`config.mk`:
```
export PLATFORM = ihp-sg13g2
export DESIGN_NAME = rca_result_display
export DESIGN_NICKNAME = d
export VERILOG_FILES = /design/src/rtl/rca_result_display.sv
export SDC_FILE = /design/constraint.sdc
export NUM_CORES = 1
export LEC_CHECK = 0
export ABC_AREA = 1
export BUFFER_PORTS_ARGS = -buffer_cell sg13g2_buf_4
export CORE_UTILIZATION = 50
export CTS_BUF_LIST = sg13g2_buf_4
export DETAILED_ROUTE_END_ITERATION = 7
export PLACE_DENSITY_LB_ADDON = 0.25
export SETUP_SLACK_MARGIN = 0.2
export SYNTH_ARGS = -nofsm -noshare
export SYNTH_HDL_FRONTEND = slang
export SYNTH_SLANG_ARGS = --single-unit
```
`constraint.sdc`:
```
create_clock -name clk -period 2.5 [get_ports clk]
set_input_delay 0.625 -clock clk [delete_from_list [all_inputs] [get_ports clk]]
set_output_delay 0.625 -clock clk [all_outputs]
set_load 0.01 [all_outputs]
```
`src/rtl/rca_result_display.sv`:
```
// Result display for a 4-bit ripple-carry adder: double-dabble BCD conversion and 4-digit multiplexed 7-segment scan.
// Optional macro LEADING_ZERO_BLANK_EN blanks a zero tens digit and a zero hex high digit.
module rca_result_display #(
  parameter int REFRESH_DIV = 100000
) (
  input  logic       clk,
  input  logic       rst,
  input  logic       in_valid,
  input  logic [3:0] in_sum,
  input  logic       in_carry,
  output logic       in_ready,
  input  logic       blank,
  output logic [6:0] seg,
  output logic       dp,
  output logic [3:0] an,
  output logic       busy
);

  localparam int CW = (REFRESH_DIV > 1) ? $clog2(REFRESH_DIV) : 1;
  localparam logic [CW-1:0] CNT_MAX = CW'(REFRESH_DIV - 1);

  typedef enum logic [1:0] {IDLE, CONV, COMMIT} state_t;

  state_t      state;
  logic [4:0]  value_q;
  logic [4:0]  shift_q;
  logic [7:0]  bcd_q;
  logic [2:0]  iter_q;
  logic [3:0]  disp_ones;
  logic [3:0]  disp_tens;
  logic [3:0]  disp_hex_lo;
  logic [3:0]  disp_hex_hi;
  logic [CW-1:0] refresh_cnt;
  logic [1:0]  digit_idx;
  logic [1:0]  digit_next;
  logic [7:0]  bcd_adj;
  logic [12:0] dd_shift;
  logic [3:0]  digit_val;
  logic        digit_blank;

  assign in_ready = (state == IDLE);
  assign busy     = (state != IDLE);

  function automatic logic [6:0] seg_code(input logic [3:0] d);
    case (d)
      4'h0: seg_code = 7'b1000000;
      4'h1: seg_code = 7'b1111001;
      4'h2: seg_code = 7'b0100100;
      4'h3: seg_code = 7'b0110000;
      4'h4: seg_code = 7'b0011001;
      4'h5: seg_code = 7'b0010010;
      4'h6: seg_code = 7'b0000010;
      4'h7: seg_code = 7'b1111000;
      4'h8: seg_code = 7'b0000000;
      4'h9: seg_code = 7'b0010000;
      4'hA: seg_code = 7'b0001000;
      4'hB: seg_code = 7'b0000011;
      4'hC: seg_code = 7'b1000110;
      4'hD: seg_code = 7'b0100001;
      4'hE: seg_code = 7'b0000110;
      default: seg_code = 7'b0001110;
    endcase
  endfunction

  // One double-dabble step: correct nibbles >= 5, then shift the whole {bcd, binary} left.
  always_comb begin
    bcd_adj = bcd_q;
    if (bcd_q[3:0] >= 4'd5) bcd_adj[3:0] = bcd_q[3:0] + 4'd3;
    if (bcd_q[7:4] >= 4'd5) bcd_adj[7:4] = bcd_q[7:4] + 4'd3;
    dd_shift = {bcd_adj, shift_q} << 1;
  end

  always_ff @(posedge clk or posedge rst) begin
    if (rst) begin
      state       <= IDLE;
      value_q     <= '0;
      shift_q     <= '0;
      bcd_q       <= '0;
      iter_q      <= '0;
      disp_ones   <= '0;
      disp_tens   <= '0;
      disp_hex_lo <= '0;
      disp_hex_hi <= '0;
    end else begin
      case (state)
        IDLE: begin
          if (in_valid) begin
            value_q <= {in_carry, in_sum};
            shift_q <= {in_carry, in_sum};
            bcd_q   <= '0;
            iter_q  <= '0;
            state   <= CONV;
          end
        end
        CONV: begin
          bcd_q   <= dd_shift[12:5];
          shift_q <= dd_shift[4:0];
          iter_q  <= iter_q + 3'd1;
          if (iter_q == 3'd4) state <= COMMIT;
        end
        COMMIT: begin
          disp_ones   <= bcd_q[3:0];
          disp_tens   <= bcd_q[7:4];
          disp_hex_lo <= value_q[3:0];
          disp_hex_hi <= {3'b000, value_q[4]};
          state       <= IDLE;
        end
        default: state <= IDLE;
      endcase
    end
  end

  assign digit_next = (refresh_cnt == CNT_MAX) ? digit_idx + 2'd1 : digit_idx;

  always_ff @(posedge clk or posedge rst) begin
    if (rst) begin
      refresh_cnt <= '0;
      digit_idx   <= '0;
    end else begin
      refresh_cnt <= (refresh_cnt == CNT_MAX) ? '0 : refresh_cnt + 1'b1;
      digit_idx   <= digit_next;
    end
  end

  always_comb begin
    digit_val   = disp_ones;
    digit_blank = 1'b0;
    case (digit_next)
      2'd0: digit_val = disp_ones;
      2'd1: begin
        digit_val = disp_tens;
`ifdef LEADING_ZERO_BLANK_EN
        digit_blank = (disp_tens == 4'd0);
`else
        digit_blank = 1'b0;
`endif
      end
      2'd2: digit_val = disp_hex_lo;
      default: begin
        digit_val = disp_hex_hi;
`ifdef LEADING_ZERO_BLANK_EN
        digit_blank = (disp_hex_hi == 4'd0);
`else
        digit_blank = 1'b0;
`endif
      end
    endcase
  end

  // Anode, segments and dp are registered from the same index so they switch on the same edge.
  always_ff @(posedge clk or posedge rst) begin
    if (rst) begin
      an  <= 4'b1110;
      seg <= 7'b1000000;
      dp  <= 1'b1;
    end else begin
      an  <= blank ? 4'b1111 : ~(4'b0001 << digit_next);
      seg <= digit_blank ? 7'b1111111 : seg_code(digit_val);
      dp  <= (digit_next != 2'd2);
    end
  end

endmodule

```
`ihp-sg13g2_excerpts/config.mk`:
```
# Some lines of ihp-sg13g2/config.mk
# A value set with ?= is a default, which the design's own settings replace.
export DONT_USE_CELLS += \
sg13g2_lgcp_1 \
sg13g2_sighold \
sg13g2_slgcp_1 \
sg13g2_dfrbp_2
export CORE_MARGIN ?= 17.5
export PLACE_DENSITY ?= 0.65
export MIN_ROUTING_LAYER    ?= Metal2
export MAX_ROUTING_LAYER    ?= Metal5
```
`ihp-sg13g2_excerpts/tech.lef`:
```
# Some lines of ihp-sg13g2/lef/sg13g2_tech.lef
LAYER Metal1
  TYPE ROUTING ;
  DIRECTION HORIZONTAL ;
  PITCH 0.42 ;
  WIDTH 0.16 ;
END Metal1
LAYER Metal2
  TYPE ROUTING ;
  DIRECTION VERTICAL ;
  PITCH 0.48 ;
  WIDTH 0.20 ;
END Metal2
LAYER Metal3
  TYPE ROUTING ;
  DIRECTION HORIZONTAL ;
  PITCH 0.42 ;
  WIDTH 0.20 ;
END Metal3
LAYER Metal4
  TYPE ROUTING ;
  DIRECTION VERTICAL ;
  PITCH 0.48 ;
  WIDTH 0.20 ;
END Metal4
LAYER Metal5
  TYPE ROUTING ;
  DIRECTION HORIZONTAL ;
  PITCH 0.42 ;
  WIDTH 0.20 ;
END Metal5
# Some lines of ihp-sg13g2/lef/sg13g2_stdcell.lef
SITE CoreSite
  CLASS CORE ;
  SIZE 0.48 BY 3.78 ;
END CoreSite
```
`ihp-sg13g2_excerpts/setRC.tcl`:
```
# Some lines of ihp-sg13g2/setRC.tcl
# kohm/um and pF/um, for estimates until the routed wires are extracted.
set_layer_rc -layer Metal2 -resistance 2.53519E-03 -capacitance 1.69121E-04
set_layer_rc -layer Metal3 -resistance 1.54329E-03 -capacitance 1.82832E-04
set_layer_rc -layer Metal4 -resistance 6.31424E-04 -capacitance 1.66454E-04
set_layer_rc -layer Metal5 -resistance 6.84051E-04 -capacitance 8.57431E-05
set_wire_rc -signal -resistance 2.07259E-03 -capacitance 1.73072E-04
set_wire_rc -clock -resistance 2.48603E-03 -capacitance 1.44812E-04
```
`ihp-sg13g2_excerpts/cells.lib`:
```
/* Excerpt of the cell library that the flow read, with its values unchanged. Cells: for some kinds
   of gate, the type with the most total area after synthesis (run 1). Some cells of the worst setup
   path after synthesis (run 1) are included. Some of that path's arcs have their delay table, with
   only the index points near the path's slews and loads. Everything else is left out. */
/* ihp-sg13g2/lib/sg13g2_stdcell_typ_1p20V_25C.lib */
library (sg13g2_stdcell_typ_1p20V_25C) {
  delay_model : table_lookup;
  capacitive_load_unit (1,pf);
  leakage_power_unit : "1pW";
  time_unit : "1ns";
  voltage_unit : "1V";
  input_threshold_pct_fall : 50;
  input_threshold_pct_rise : 50;
  nom_temperature : 25;
  nom_voltage : 1.2;
  output_threshold_pct_fall : 50;
  output_threshold_pct_rise : 50;
  slew_lower_threshold_pct_fall : 20;
  slew_lower_threshold_pct_rise : 20;
  slew_upper_threshold_pct_fall : 80;
  slew_upper_threshold_pct_rise : 80;
  operating_conditions (sg13g2_stdcell_typ_1p20V_25C) {
    process : 1;
    temperature : 25;
    voltage : 1.2;
  }
  lu_table_template (TIMING_DELAY_7x7ds1) {
    variable_1 : input_net_transition;
    variable_2 : total_output_net_capacitance;
  }
  cell (sg13g2_and2_1) {
    area : 9.072;
    pin (X) {
      direction : "output";
      function : "(A*B)";
      timing () {
        related_pin : "A";
        timing_sense : positive_unate;
        timing_type : combinational;
        cell_rise (TIMING_DELAY_7x7ds1) {
          index_1 ("0.0186, 0.0966, 0.174");
          index_2 ("0.001, 0.0234, 0.039");
          values ( \
            "0.0662975, 0.135082, 0.178785", \
            "0.0984872, 0.168245, 0.211872", \
            "0.119611, 0.190195, 0.234048" \
          );
        }
      }
    }
    pin (A) {
      direction : "input";
      capacitance : 0.00254256;
      rise_capacitance : 0.00254437;
      fall_capacitance : 0.00254074;
    }
    pin (B) {
      direction : "input";
      capacitance : 0.00253612;
      rise_capacitance : 0.0025895;
      fall_capacitance : 0.00248274;
    }
  }
  cell (sg13g2_dfrbpq_1) {
    area : 48.9888;
    cell_leakage_power : 510.516;
    pin (Q) {
      direction : "output";
      function : "IQ";
      timing () {
        related_pin : "CLK";
        timing_sense : non_unate;
        timing_type : rising_edge;
        cell_rise (TIMING_DELAY_7x7ds1) {
          index_1 ("0.0186, 0.0966, 0.174");
          index_2 ("0.001, 0.0234");
          values ( \
            "0.156312, 0.221556", \
            "0.193883, 0.259702", \
            "0.219552, 0.28525" \
          );
        }
      }
    }
    pin (CLK) {
      direction : "input";
      capacitance : 0.00276968;
      rise_capacitance : 0.00296935;
      fall_capacitance : 0.00253673;
    }
    pin (D) {
      direction : "input";
      capacitance : 0.00141962;
      rise_capacitance : 0.00140953;
      fall_capacitance : 0.00142972;
    }
    pin (RESET_B) {
      direction : "input";
      capacitance : 0.00508666;
      rise_capacitance : 0.00509659;
      fall_capacitance : 0.00507838;
    }
    ff (IQ,IQN) {
      clear : "RESET_B'";
      clocked_on : "CLK";
      next_state : "D";
    }
  }
  cell (sg13g2_inv_1) {
    area : 5.4432;
    cell_leakage_power : 63.0032;
    pin (Y) {
      direction : "output";
      function : "!(A)";
    }
    pin (A) {
      direction : "input";
      capacitance : 0.00286745;
      rise_capacitance : 0.0029192;
      fall_capacitance : 0.00281571;
    }
  }
  cell (sg13g2_nand2_1) {
    area : 7.2576;
    cell_leakage_power : 81.2456;
    pin (Y) {
      direction : "output";
      function : "!(A*B)";
    }
    pin (A) {
      direction : "input";
      capacitance : 0.00288593;
      rise_capacitance : 0.00292764;
      fall_capacitance : 0.00284422;
    }
    pin (B) {
      direction : "input";
      capacitance : 0.00297812;
      rise_capacitance : 0.00309603;
      fall_capacitance : 0.0028602;
    }
  }
  cell (sg13g2_nand2_2) {
    area : 10.8864;
    pin (Y) {
      direction : "output";
      function : "!(A*B)";
      timing () {
        related_pin : "A";
        timing_sense : negative_unate;
        timing_type : combinational;
        cell_fall (TIMING_DELAY_7x7ds1) {
          index_1 ("0.0186, 0.0966, 0.174, 0.3294");
          index_2 ("0.001, 0.0468");
          values ( \
            "0.027759, 0.128487", \
            "0.0486642, 0.169885", \
            "0.0604594, 0.205843", \
            "0.0763355, 0.262417" \
          );
        }
      }
    }
    pin (A) {
      direction : "input";
      capacitance : 0.00559162;
      rise_capacitance : 0.00568422;
      fall_capacitance : 0.00549903;
    }
    pin (B) {
      direction : "input";
      capacitance : 0.00571313;
      rise_capacitance : 0.00595231;
      fall_capacitance : 0.00547395;
    }
  }
  cell (sg13g2_nor2_1) {
    area : 7.2576;
    cell_leakage_power : 82.9235;
    pin (Y) {
      direction : "output";
      function : "!(A+B)";
    }
    pin (A) {
      direction : "input";
      capacitance : 0.00304068;
      rise_capacitance : 0.00301218;
      fall_capacitance : 0.00306918;
    }
    pin (B) {
      direction : "input";
      capacitance : 0.00291906;
      rise_capacitance : 0.00299277;
      fall_capacitance : 0.00284534;
    }
  }
  cell (sg13g2_nor2_2) {
    area : 10.8864;
    pin (Y) {
      direction : "output";
      function : "!(A+B)";
      timing () {
        related_pin : "B";
        timing_sense : negative_unate;
        timing_type : combinational;
        cell_rise (TIMING_DELAY_7x7ds1) {
          index_1 ("0.0186, 0.0966");
          index_2 ("0.001, 0.0234");
          values ( \
            "0.0310609, 0.0993172", \
            "0.0515849, 0.133242" \
          );
        }
      }
    }
    pin (A) {
      direction : "input";
      capacitance : 0.00580332;
      rise_capacitance : 0.0057576;
      fall_capacitance : 0.00584904;
    }
    pin (B) {
      direction : "input";
      capacitance : 0.00560432;
      rise_capacitance : 0.00575112;
      fall_capacitance : 0.00545751;
    }
  }
  cell (sg13g2_nor3_2) {
    area : 16.3296;
    pin (Y) {
      direction : "output";
      function : "!(A+B+C)";
      timing () {
        related_pin : "C";
        timing_sense : negative_unate;
        timing_type : combinational;
        cell_rise (TIMING_DELAY_7x7ds1) {
          index_1 ("0.0186, 0.0966, 0.174, 0.3294");
          index_2 ("0.001, 0.0468, 0.078");
          values ( \
            "0.0462979, 0.253526, 0.390759", \
            "0.0695274, 0.282839, 0.420789", \
            "0.0837911, 0.313448, 0.451341", \
            "0.103388, 0.372808, 0.514885" \
          );
        }
        cell_fall (TIMING_DELAY_7x7ds1) {
          index_1 ("0.0186, 0.0966, 0.174");
          index_2 ("0.001, 0.0468");
          values ( \
            "0.0219158, 0.0750388", \
            "0.0433905, 0.121461", \
            "0.0543906, 0.156197" \
          );
        }
      }
    }
    pin (A) {
      direction : "input";
      capacitance : 0.00575969;
      rise_capacitance : 0.00569391;
      fall_capacitance : 0.00582547;
    }
    pin (B) {
      direction : "input";
      capacitance : 0.0057518;
      rise_capacitance : 0.00575015;
      fall_capacitance : 0.00575344;
    }
    pin (C) {
      direction : "input";
      capacitance : 0.00557185;
      rise_capacitance : 0.00574315;
      fall_capacitance : 0.00540054;
    }
  }
  cell (sg13g2_o21ai_1) {
    area : 9.072;
    cell_leakage_power : 126.64;
    pin (Y) {
      direction : "output";
      function : "!((A1+A2)*B1)";
    }
    pin (A1) {
      direction : "input";
      capacitance : 0.00337155;
      rise_capacitance : 0.00346418;
      fall_capacitance : 0.00327892;
    }
    pin (A2) {
      direction : "input";
      capacitance : 0.0033406;
      rise_capacitance : 0.00352754;
      fall_capacitance : 0.00315366;
    }
    pin (B1) {
      direction : "input";
      capacitance : 0.00320963;
      rise_capacitance : 0.00329962;
      fall_capacitance : 0.00311964;
    }
  }
}
```
* The excerpt's cells in the synthesized netlist (run 1)
Cells by type:
- dfrbpq_1 | count 67, area 3282.2 sq um
- nand2_1 | count 67, area 486.3 sq um
- o21ai_1 | count 33, area 299.4 sq um
- inv_1 | count 43, area 234.1 sq um
- nor2_1 | count 32, area 232.2 sq um
- nand2_2 | count 10, area 108.9 sq um
- nor3_2 | count 4, area 65.3 sq um
- nor2_2 | count 2, area 21.8 sq um
- and2_1 | count 1, area 9.1 sq um
- other types (18) | count 84, area 840.0 sq um
- all cells | count 343, area 5579.2 sq um

* Worst setup path after synthesis (run 1), arc by arc
Ideal clock, no wire load.
Start of the path: path type register to register, launch clock arrival 0.0000 ns
Arc by arc:
- dfrbpq_1 | arc CLK->Q, transitions rise->rise, input transition 0.0000 ns, fanout 3, output load 0.0144 pF, arc delay 0.1864 ns
- nand2_2 | arc A->Y, transitions rise->fall, input transition 0.0686 ns, fanout 3, output load 0.0133 pF, arc delay 0.0718 ns
- nor3_2 | arc C->Y, transitions fall->rise, input transition 0.0592 ns, fanout 5, output load 0.0171 pF, arc delay 0.1325 ns
- nand3_1 | arc A->Y, transitions rise->fall, input transition 0.1458 ns, fanout 3, output load 0.0133 pF, arc delay 0.1673 ns
- nor3_2 | arc C->Y, transitions fall->rise, input transition 0.1469 ns, fanout 4, output load 0.0168 pF, arc delay 0.1560 ns
- nand2_2 | arc A->Y, transitions rise->fall, input transition 0.1545 ns, fanout 2, output load 0.0083 pF, arc delay 0.0797 ns
- nor2_2 | arc B->Y, transitions fall->rise, input transition 0.0595 ns, fanout 3, output load 0.0139 pF, arc delay 0.0852 ns
- nand2_2 | arc A->Y, transitions rise->fall, input transition 0.0803 ns, fanout 2, output load 0.0106 pF, arc delay 0.0688 ns
- nor2b_2 | arc A->Y, transitions fall->rise, input transition 0.0538 ns, fanout 2, output load 0.0108 pF, arc delay 0.0706 ns
- nand2_2 | arc A->Y, transitions rise->fall, input transition 0.0678 ns, fanout 3, output load 0.0133 pF, arc delay 0.0715 ns
- nor3_2 | arc C->Y, transitions fall->rise, input transition 0.0591 ns, fanout 3, output load 0.0086 pF, arc delay 0.0930 ns
- and2_1 | arc A->X, transitions rise->rise, input transition 0.0949 ns, fanout 1, output load 0.0057 pF, arc delay 0.1126 ns
- nor3_2 | arc C->Y, transitions rise->fall, input transition 0.0392 ns, fanout 1, output load 0.0014 pF, arc delay 0.0282 ns
End of the path: arrival 1.3234 ns, required time 2.3774 ns, slack 1.0539 ns

==> flow_summary.json, run 1 <==
{
  "status": "complete, but fails checks",
  "failed_checks": "fanout limit",
  "min-delay-path-class": "reg2reg",
  "synth.cell_area_mm2": 0.00558,
  "detailroute.via_count": 2337,
  "final_worst_path_period_need_ns": 1.74,
  "maxClockFrequency_ghz": 0.575,
  "yosysSeqAreaShare_pct": 58.8,
  "postSynthRegisterBits": 67,
  "globalplace.congestion": 0.480,
  "num-fill-cells": 583,
  "die_area_mm2": 0.0198,
  "grt_overflow_total": 0,
  "timing_worst_slew_pin_value_ns": 0.335,
  "drv_cap": 0,
  "drc": 0,
  "route.metal4.wl_um": 206,
  "synth.avg_cell_area_um2": 16.3,
  "hold-worst-slack_ns": 0.289,
  "max-slew-margin-rel_pct": 86.7,
  "power-per-cell-area_mw_per_mm2": 474,
  "die_w_um": 141,
  "timing.critical_path.arrival_ns": 1.90,
  "num-nets-final": 407,
  "clk_root_buffer_cell": "buf_4",
  "instances_no_fill": 409,
  "starting_density_of_the_core_pct": 52.0,
  "yosys-top-cells-area": "dfrbpq_1 59%, nand2_1 8.7%, o21ai_1 5.4%",
  "pre_cts_slack_ns": 0.758,
  "std_cell_rows": 27,
  "number_of_h_tree_levels": 4,
  "detail_route.wl_per_cell_um": 20.3,
  "syn2layout_area_growth_pct": 13.2,
  "global_route_wire_length_before_repair_um": 13800,
  "drive_above_1_share_pct": 14.7,
  "critical_path.startpoint_type": "flop",
  "core_mm2": 0.0107,
  "cts.hold.buffers_added": 0,
  "critPathKind": "reg2reg",
  "floorplan.io_pins": 23,
  "yosys_warnings": 1,
  "cts.repair.resized": 0,
  "routed_via_density": 5.71,
  "static-leakage-power_nw": 304,
  "post_dp_hpwl_um": 6270,
  "peakVddDrop_mv": 4.81,
  "cp.required_ns": 2.66,
  "grt_max_degree": 17,
  "antenna_found_initial": 0,
  "cts.sink_count": 67,
  "synth_largest_area_cell": "dfrbpq_1",
  "synth_top_area_share_pct": 58.8,
  "setup_ws_ns": 0.762,
  "largest_driver_fanout_on_the_critical_path": 7,
  "routed_wl_um": 8300,
  "syn_inst": 343,
  "crit_path_end_kind": "flop",
  "insertedDiodeCount": 0,
  "numPortBuffers": 22,
  "clock_tree_from_tritoncts": "built",
  "route.layer.metal2.wl_um": 4470,
  "cts.path.max_buffers": 2,
  "drt_pre_antenna_iters": 4,
  "worstSetupStartpoint": "refresh_cnt[0]",
  "worst_clock_skew_ns": 0.00731,
  "syn_nets": 352,
  "max_slew_vio_count": 0,
  "grt_util_all_layers_pct": 6.16,
  "worstSkewPairLatency_ns": 0.28,
  "setup_viols_final": 0,
  "layout_worst_path_cycle_share_pct": 69.5,
  "post-cts-setup-buffer-count": 0,
  "synth.distinct_cells": 27,
  "sequential_cell_area_mm2": 0.00328,
  "cts_inserted_buffers": 17,
  "hold_start": "refresh_cnt[0]",
  "length_of_routed_metal3_wiring_um": 3620,
  "rsz0062_at_grt": "no",
  "hold_viol": 0,
  "clk_transition_reported_paths_ns": 0.04,
  "first_drt_iteration_drcs": 130,
  "final.setup.tns_ns": 0,
  "fanout_violations": 1,
  "multi_input_comb_area_mm2": 0.00199,
  "dieHeight_um": 141,
  "detail-route-antenna-nets": 0,
  "first_global_vias": 2448,
  "dp_cells": 379,
  "n_tap_cell": 0,
  "r2r_start": "refresh_cnt[0]"
}
-- cells by family after synthesis --
logic type | count (synthesis) | synth area share, %
AOI/OAI and AO/OA | 50 | 8.42
xor gates and xnor gates | 10 | 2.60
buffers and inverters | 52 | 5.50
DFF | 67 | 58.8
and+or+nand+nor | 164 | 24.7
-- sequential cells by signal, indices dropped and copies added, names as in the netlist --
register and cells:
shift_q 5, dp 1, value_q 5, state 2
disp_ones 4, an 4, bcd_q 8, iter_q 3
disp_hex_lo 4, seg 7, disp_hex_hi 1, refresh_cnt 17
disp_tens 4, digit_idx 2
-- where the power goes --
part,switching (mW),internal (mW)
Clock,0.257,0.263
Sequential,0.0935,1.82
Combinational,0.337,0.221
Total,0.687,2.31
-- worst max-delay path, cell delays in order (launching register included) --
cell and delay, ns:
dfrbpq_1 0.22, nand2_2 0.08, nor2_1 0.09, nand2_1 0.06, nor2_1 0.10, nand3_1 0.19
nand2_2 0.15, nor3_1 0.06, nor2_1 0.06, nand3_1 0.24, nand2_1 0.10, nand2_1 0.11
nand2_1 0.06, nor2b_1 0.05, nor2_1 0.05
-- routing by layer --
metal | up-vias | global-route usage [%] | share of wire, %
Metal5 | - | 0 | 0
Metal3 | 37 | 9.43 | 44
Metal4 | 0 | 0.0944 | 2.5
Metal2 | 1025 | 15.9 | 54
Metal1 | 1275 | - | -
-- path summary, 6_finish.rpt --
check                      slack (ns)             end  cells past startpoint
min reg2reg                      0.29  refresh_cnt[0]                      1
min in group asynchronous        0.79        state[1]                      3
max in group asynchronous        1.35          seg[5]                      4
min                              0.29  refresh_cnt[0]                      1
max reg2reg                      0.76          seg[1]                     14
max                              0.76          seg[1]                     14
-- placed cells by master (no fill, tap or decap), types with 2 or more instances in the layout --
master and n:
nand2_1 67, dfrbpq_1 67, inv_1 56, buf_4 39, o21ai_1 33, nor2_1 32
nand3_1 21, buf_1 20, nor3_1 13, a21oi_1 11, nand2_2 10, xnor2_1 8
nand2b_1 4, nor3_2 4, a22oi_1 3, nor2b_1 3, a21o_1 3, inv_2 2
nand4_1 2, nor2_2 2, nor2b_2 2, xor2_1 2
-- Yosys cell counts --
| cell type | instances |
|---|---|
| a21oi_1 | 11 |
| nor2b_2 | 2 |
| nor2_1 | 32 |
| xor2_1 | 2 |
| buf_2 | 2 |
| nand2_1 | 67 |
| inv_2 | 2 |
| o21ai_1 | 33 |
| nor2_2 | 2 |
| nand3_1 | 21 |
| nand2b_1 | 4 |
| nor3_1 | 13 |
| or2_1 | 1 |
| nor2b_1 | 3 |
| buf_1 | 4 |
| xnor2_1 | 8 |
| nand3b_1 | 1 |
| nor4_1 | 1 |
| nand4_1 | 2 |
| dfrbpq_1 | 67 |
| a21o_1 | 3 |
| a22oi_1 | 3 |
| inv_4 | 1 |
| inv_1 | 43 |
| nand2_2 | 10 |
| and2_1 | 1 |
| nor3_2 | 4 |
-- layout make-up --
| class | instances | area share [%] |
|---|---|---|
| clock buffer | 17 | 3.91 |
| clock inverter | 13 | 1.12 |
| inverter | 46 | 4.11 |
| multi-input combinational | 224 | 31.5 |
| sequential | 67 | 52.0 |
| timing repair buffer | 42 | 7.36 |
-- metrics by stage --
step	utilization (%)	power [mW]	cell area (um^2)
2_1_floorplan	-	2.29	5580
3_3_place_gp	55.9	2.46	6000
3_5_place_dp	55.9	2.49	6000
4_1_cts	58.9	3.01	6310
5_1_grt	58.9	3.15	6310
6_report	58.9	2.99	6310
(Power assumes the default switching activity.)
==> run 2, diff against run 1 <==
- clock period: 2.5 -> 1.62 ns (I/O delays scaled with it)
==> run 2 against run 1 <==
Compared with the run above: critical path type unchanged; highest routed layer unchanged; register-to-register slack worse by 0.71 ns; power up 58%; sequential cell count unchanged; fmax up 11%; design area up 11%; the run still ends with fanout limit unresolved; critical path depth unchanged; first-iteration DRC count up 27%; routed wire length up 10%; die area unchanged; sequential power up 54%; worst hold slack worse by 0.026 ns.
==> flow_summary.json, run 2 (same netlist as run 1, synthesis figures left out) <==
{
  "status": "complete, but fails checks",
  "failed_checks": "fanout limit",
  "min-delay-path-class": "in2reg",
  "final_worst_path_period_need_ns": 1.56,
  "area_of_all_placed_cells_without_fillers_mm2": 0.00704,
  "grt_overflow_total": 0,
  "peakVddDrop_mv": 4.84,
  "net_load_switching_power_mw": 1.09,
  "largest_register_ffs": 17,
  "die_w_um": 141,
  "power-per-cell-area_mw_per_mm2": 670,
  "cp.required_ns": 1.79,
  "max_slew_vio_count": 0,
  "power.share.combinational_pct": 20.1,
  "p_int_mw": 3.63,
  "drc": 0,
  "static-leakage-power_nw": 271,
  "antenna_found_initial": 0,
  "post_dp_hpwl_um": 6150,
  "cts.path.max_buffers": 2,
  "detailroute.via_count": 2603,
  "critical_path.startpoint_type": "flop",
  "drive_above_1_share_pct": 26.7,
  "core_mm2": 0.0107,
  "crit_path_end_kind": "flop",
  "n_tap_cell": 0,
  "layout.cells.most_common": "buf_1",
  "detail-route-antenna-nets": 0,
  "floorplan.io_pins": 23,
  "critPathKind": "reg2reg",
  "worstSkewPairLatency_ns": 0.29,
  "detail_route.wl_per_cell_um": 19.4,
  "drv_cap": 0,
  "final_cell_mix": "71 x buf_1, 58 x nand2_1, 53 x dfrbpq_1",
  "cts.sink_count": 67,
  "power.share.switching_pct": 23.1,
  "rsz0062_at_grt": "yes",
  "dp_cells": 383,
  "std_cell_rows": 27,
  "globalplace.congestion": 0.479,
  "worst_clock_skew_ns": 0.00956,
  "fanout_violations": 1,
  "maxClockFrequency_ghz": 0.639,
  "numPortBuffers": 22,
  "post_dp_cell_area_mm2": 0.00604,
  "routed_via_density": 5.51,
  "routed_wl_um": 9140,
  "grt_max_degree": 17,
  "number_of_h_tree_levels": 4,
  "clock_tree_from_tritoncts": "built",
  "part_of_the_power_in_registers_pct": 62.7,
  "p_clk_share_pct": 17.2,
  "clk_root_buffer_cell": "buf_4",
  "first_drt_iteration_drcs": 165,
  "die_area_mm2": 0.0198,
  "max-slew-margin-rel_pct": 90.7,
  "clk_transition_reported_paths_ns": 0.05,
  "registers.top_by_ff_count": "refresh_cnt",
  "timing_worst_slew_pin_value_ns": 0.233,
  "starting_density_of_the_core_pct": 52.0,
  "syn2layout_area_growth_pct": 26.2,
  "hold_viol": 0,
  "layout_worst_path_cycle_share_pct": 96.6,
  "setup_viols_final": 0,
  "cts_inserted_buffers": 17,
  "largest_registers": "refresh_cnt: 17 flops, bcd_q: 8 flops, seg: 7 flops",
  "drt_pre_antenna_iters": 4,
  "dieHeight_um": 141,
  "num-nets-final": 470,
  "instances_no_fill": 472,
  "largest_driver_fanout_on_the_critical_path": 3,
  "timing.critical_path.arrival_ns": 1.73,
  "grt_util_all_layers_pct": 6.71,
  "final.setup.tns_ns": 0,
  "insertedDiodeCount": 0,
  "first_global_vias": 2590,
  "global_route_wire_length_before_repair_um": 14900
}
-- run 2: changes by cell type in the layout (fill, tap and decap cells not counted), sizes merged --
| cell | previous run | this run |
|---|---|---|
| buf | 59 | 122 |
-- run 2: worst max-delay path, cell delays in order, from the launching register on --
cell and delay, ns:
dfrbpq_1 0.19, inv_1 0.06, nor3_2 0.14, buf_1 0.11, nand3_1 0.10, buf_1 0.10, nor3_2 0.11, nand2_2 0.08
nor2_2 0.08, nand2_2 0.07, nor2b_2 0.07, nand2_2 0.08, nor3_2 0.10, nor2_1 0.06, nor3_2 0.08
-- run 2: path summary, 6_finish.rpt --
kind	startpoint	endpoint	slack, ns	depth (start not counted)
max	refresh_cnt[2]	refresh_cnt[16]	0.06	14
min in group asynchronous	rst	bcd_q[1]	0.36	2
max in group asynchronous	rst	refresh_cnt[9]	0.83	4
min reg2reg	refresh_cnt[2]	refresh_cnt[2]	0.29	1
max reg2reg	refresh_cnt[2]	refresh_cnt[16]	0.06	14
min	blank	an[1]	0.26	2
-- run 2: stage by stage --
stage | setup slack (ns) | utilization [%] | hold WS, ns | power [mW]
3_5_place_dp | -0.0722 | 56.3 | 0.281 | 3.83
6_report | 0.0550 | 65.6 | 0.262 | 4.72
3_3_place_gp | -0.0147 | 56.3 | 0.270 | 3.81
2_1_floorplan | 0.174 | - | 0.258 | 3.52
4_1_cts | 0.125 | 62.9 | 0.250 | 4.68
5_1_grt | -0.113 | 65.6 | 0.224 | 4.97
-- run 2: repair_timing --
action | 4_1_cts | 5_1_grt
hold buffers | 0 | 0
setup endpoints to repair | 9 | 17
gates resized for setup | 23 | 39
setup buffers | 41 | 18
pin swaps | 10 | 19
-- run 2: area by class of cell --
type / count / area [um^2]
Fill cell: 532 / 3690
Inverter: 46 / 279
Clock buffer: 17 / 247
Multi-Input combinational cell: 224 / 2140
Sequential cell: 67 / 3310
Clock inverter: 13 / 70.8
Timing Repair Buffer: 105 / 994
-- run 2: routing by layer --
layer,vias to the layer above,wire (um),share of wire (%),track usage (%)
Metal3,54,3910,43,10.3
Metal1,1403,-,-,-
Metal2,1146,4920,54,17.2
Metal5,-,0,0,0
Metal4,0,314,3.4,0.165
-- run 2: power by group through the flow --
stage	Clock (mW)	Sequential (mW)	Combinational, mW
floorplan	0	2.95	0.574
global placement	0	2.97	0.838
detailed placement	0	2.98	0.850
CTS	0.828	2.96	0.894
global route	0.903	2.99	1.08
finish	0.812	2.96	0.949
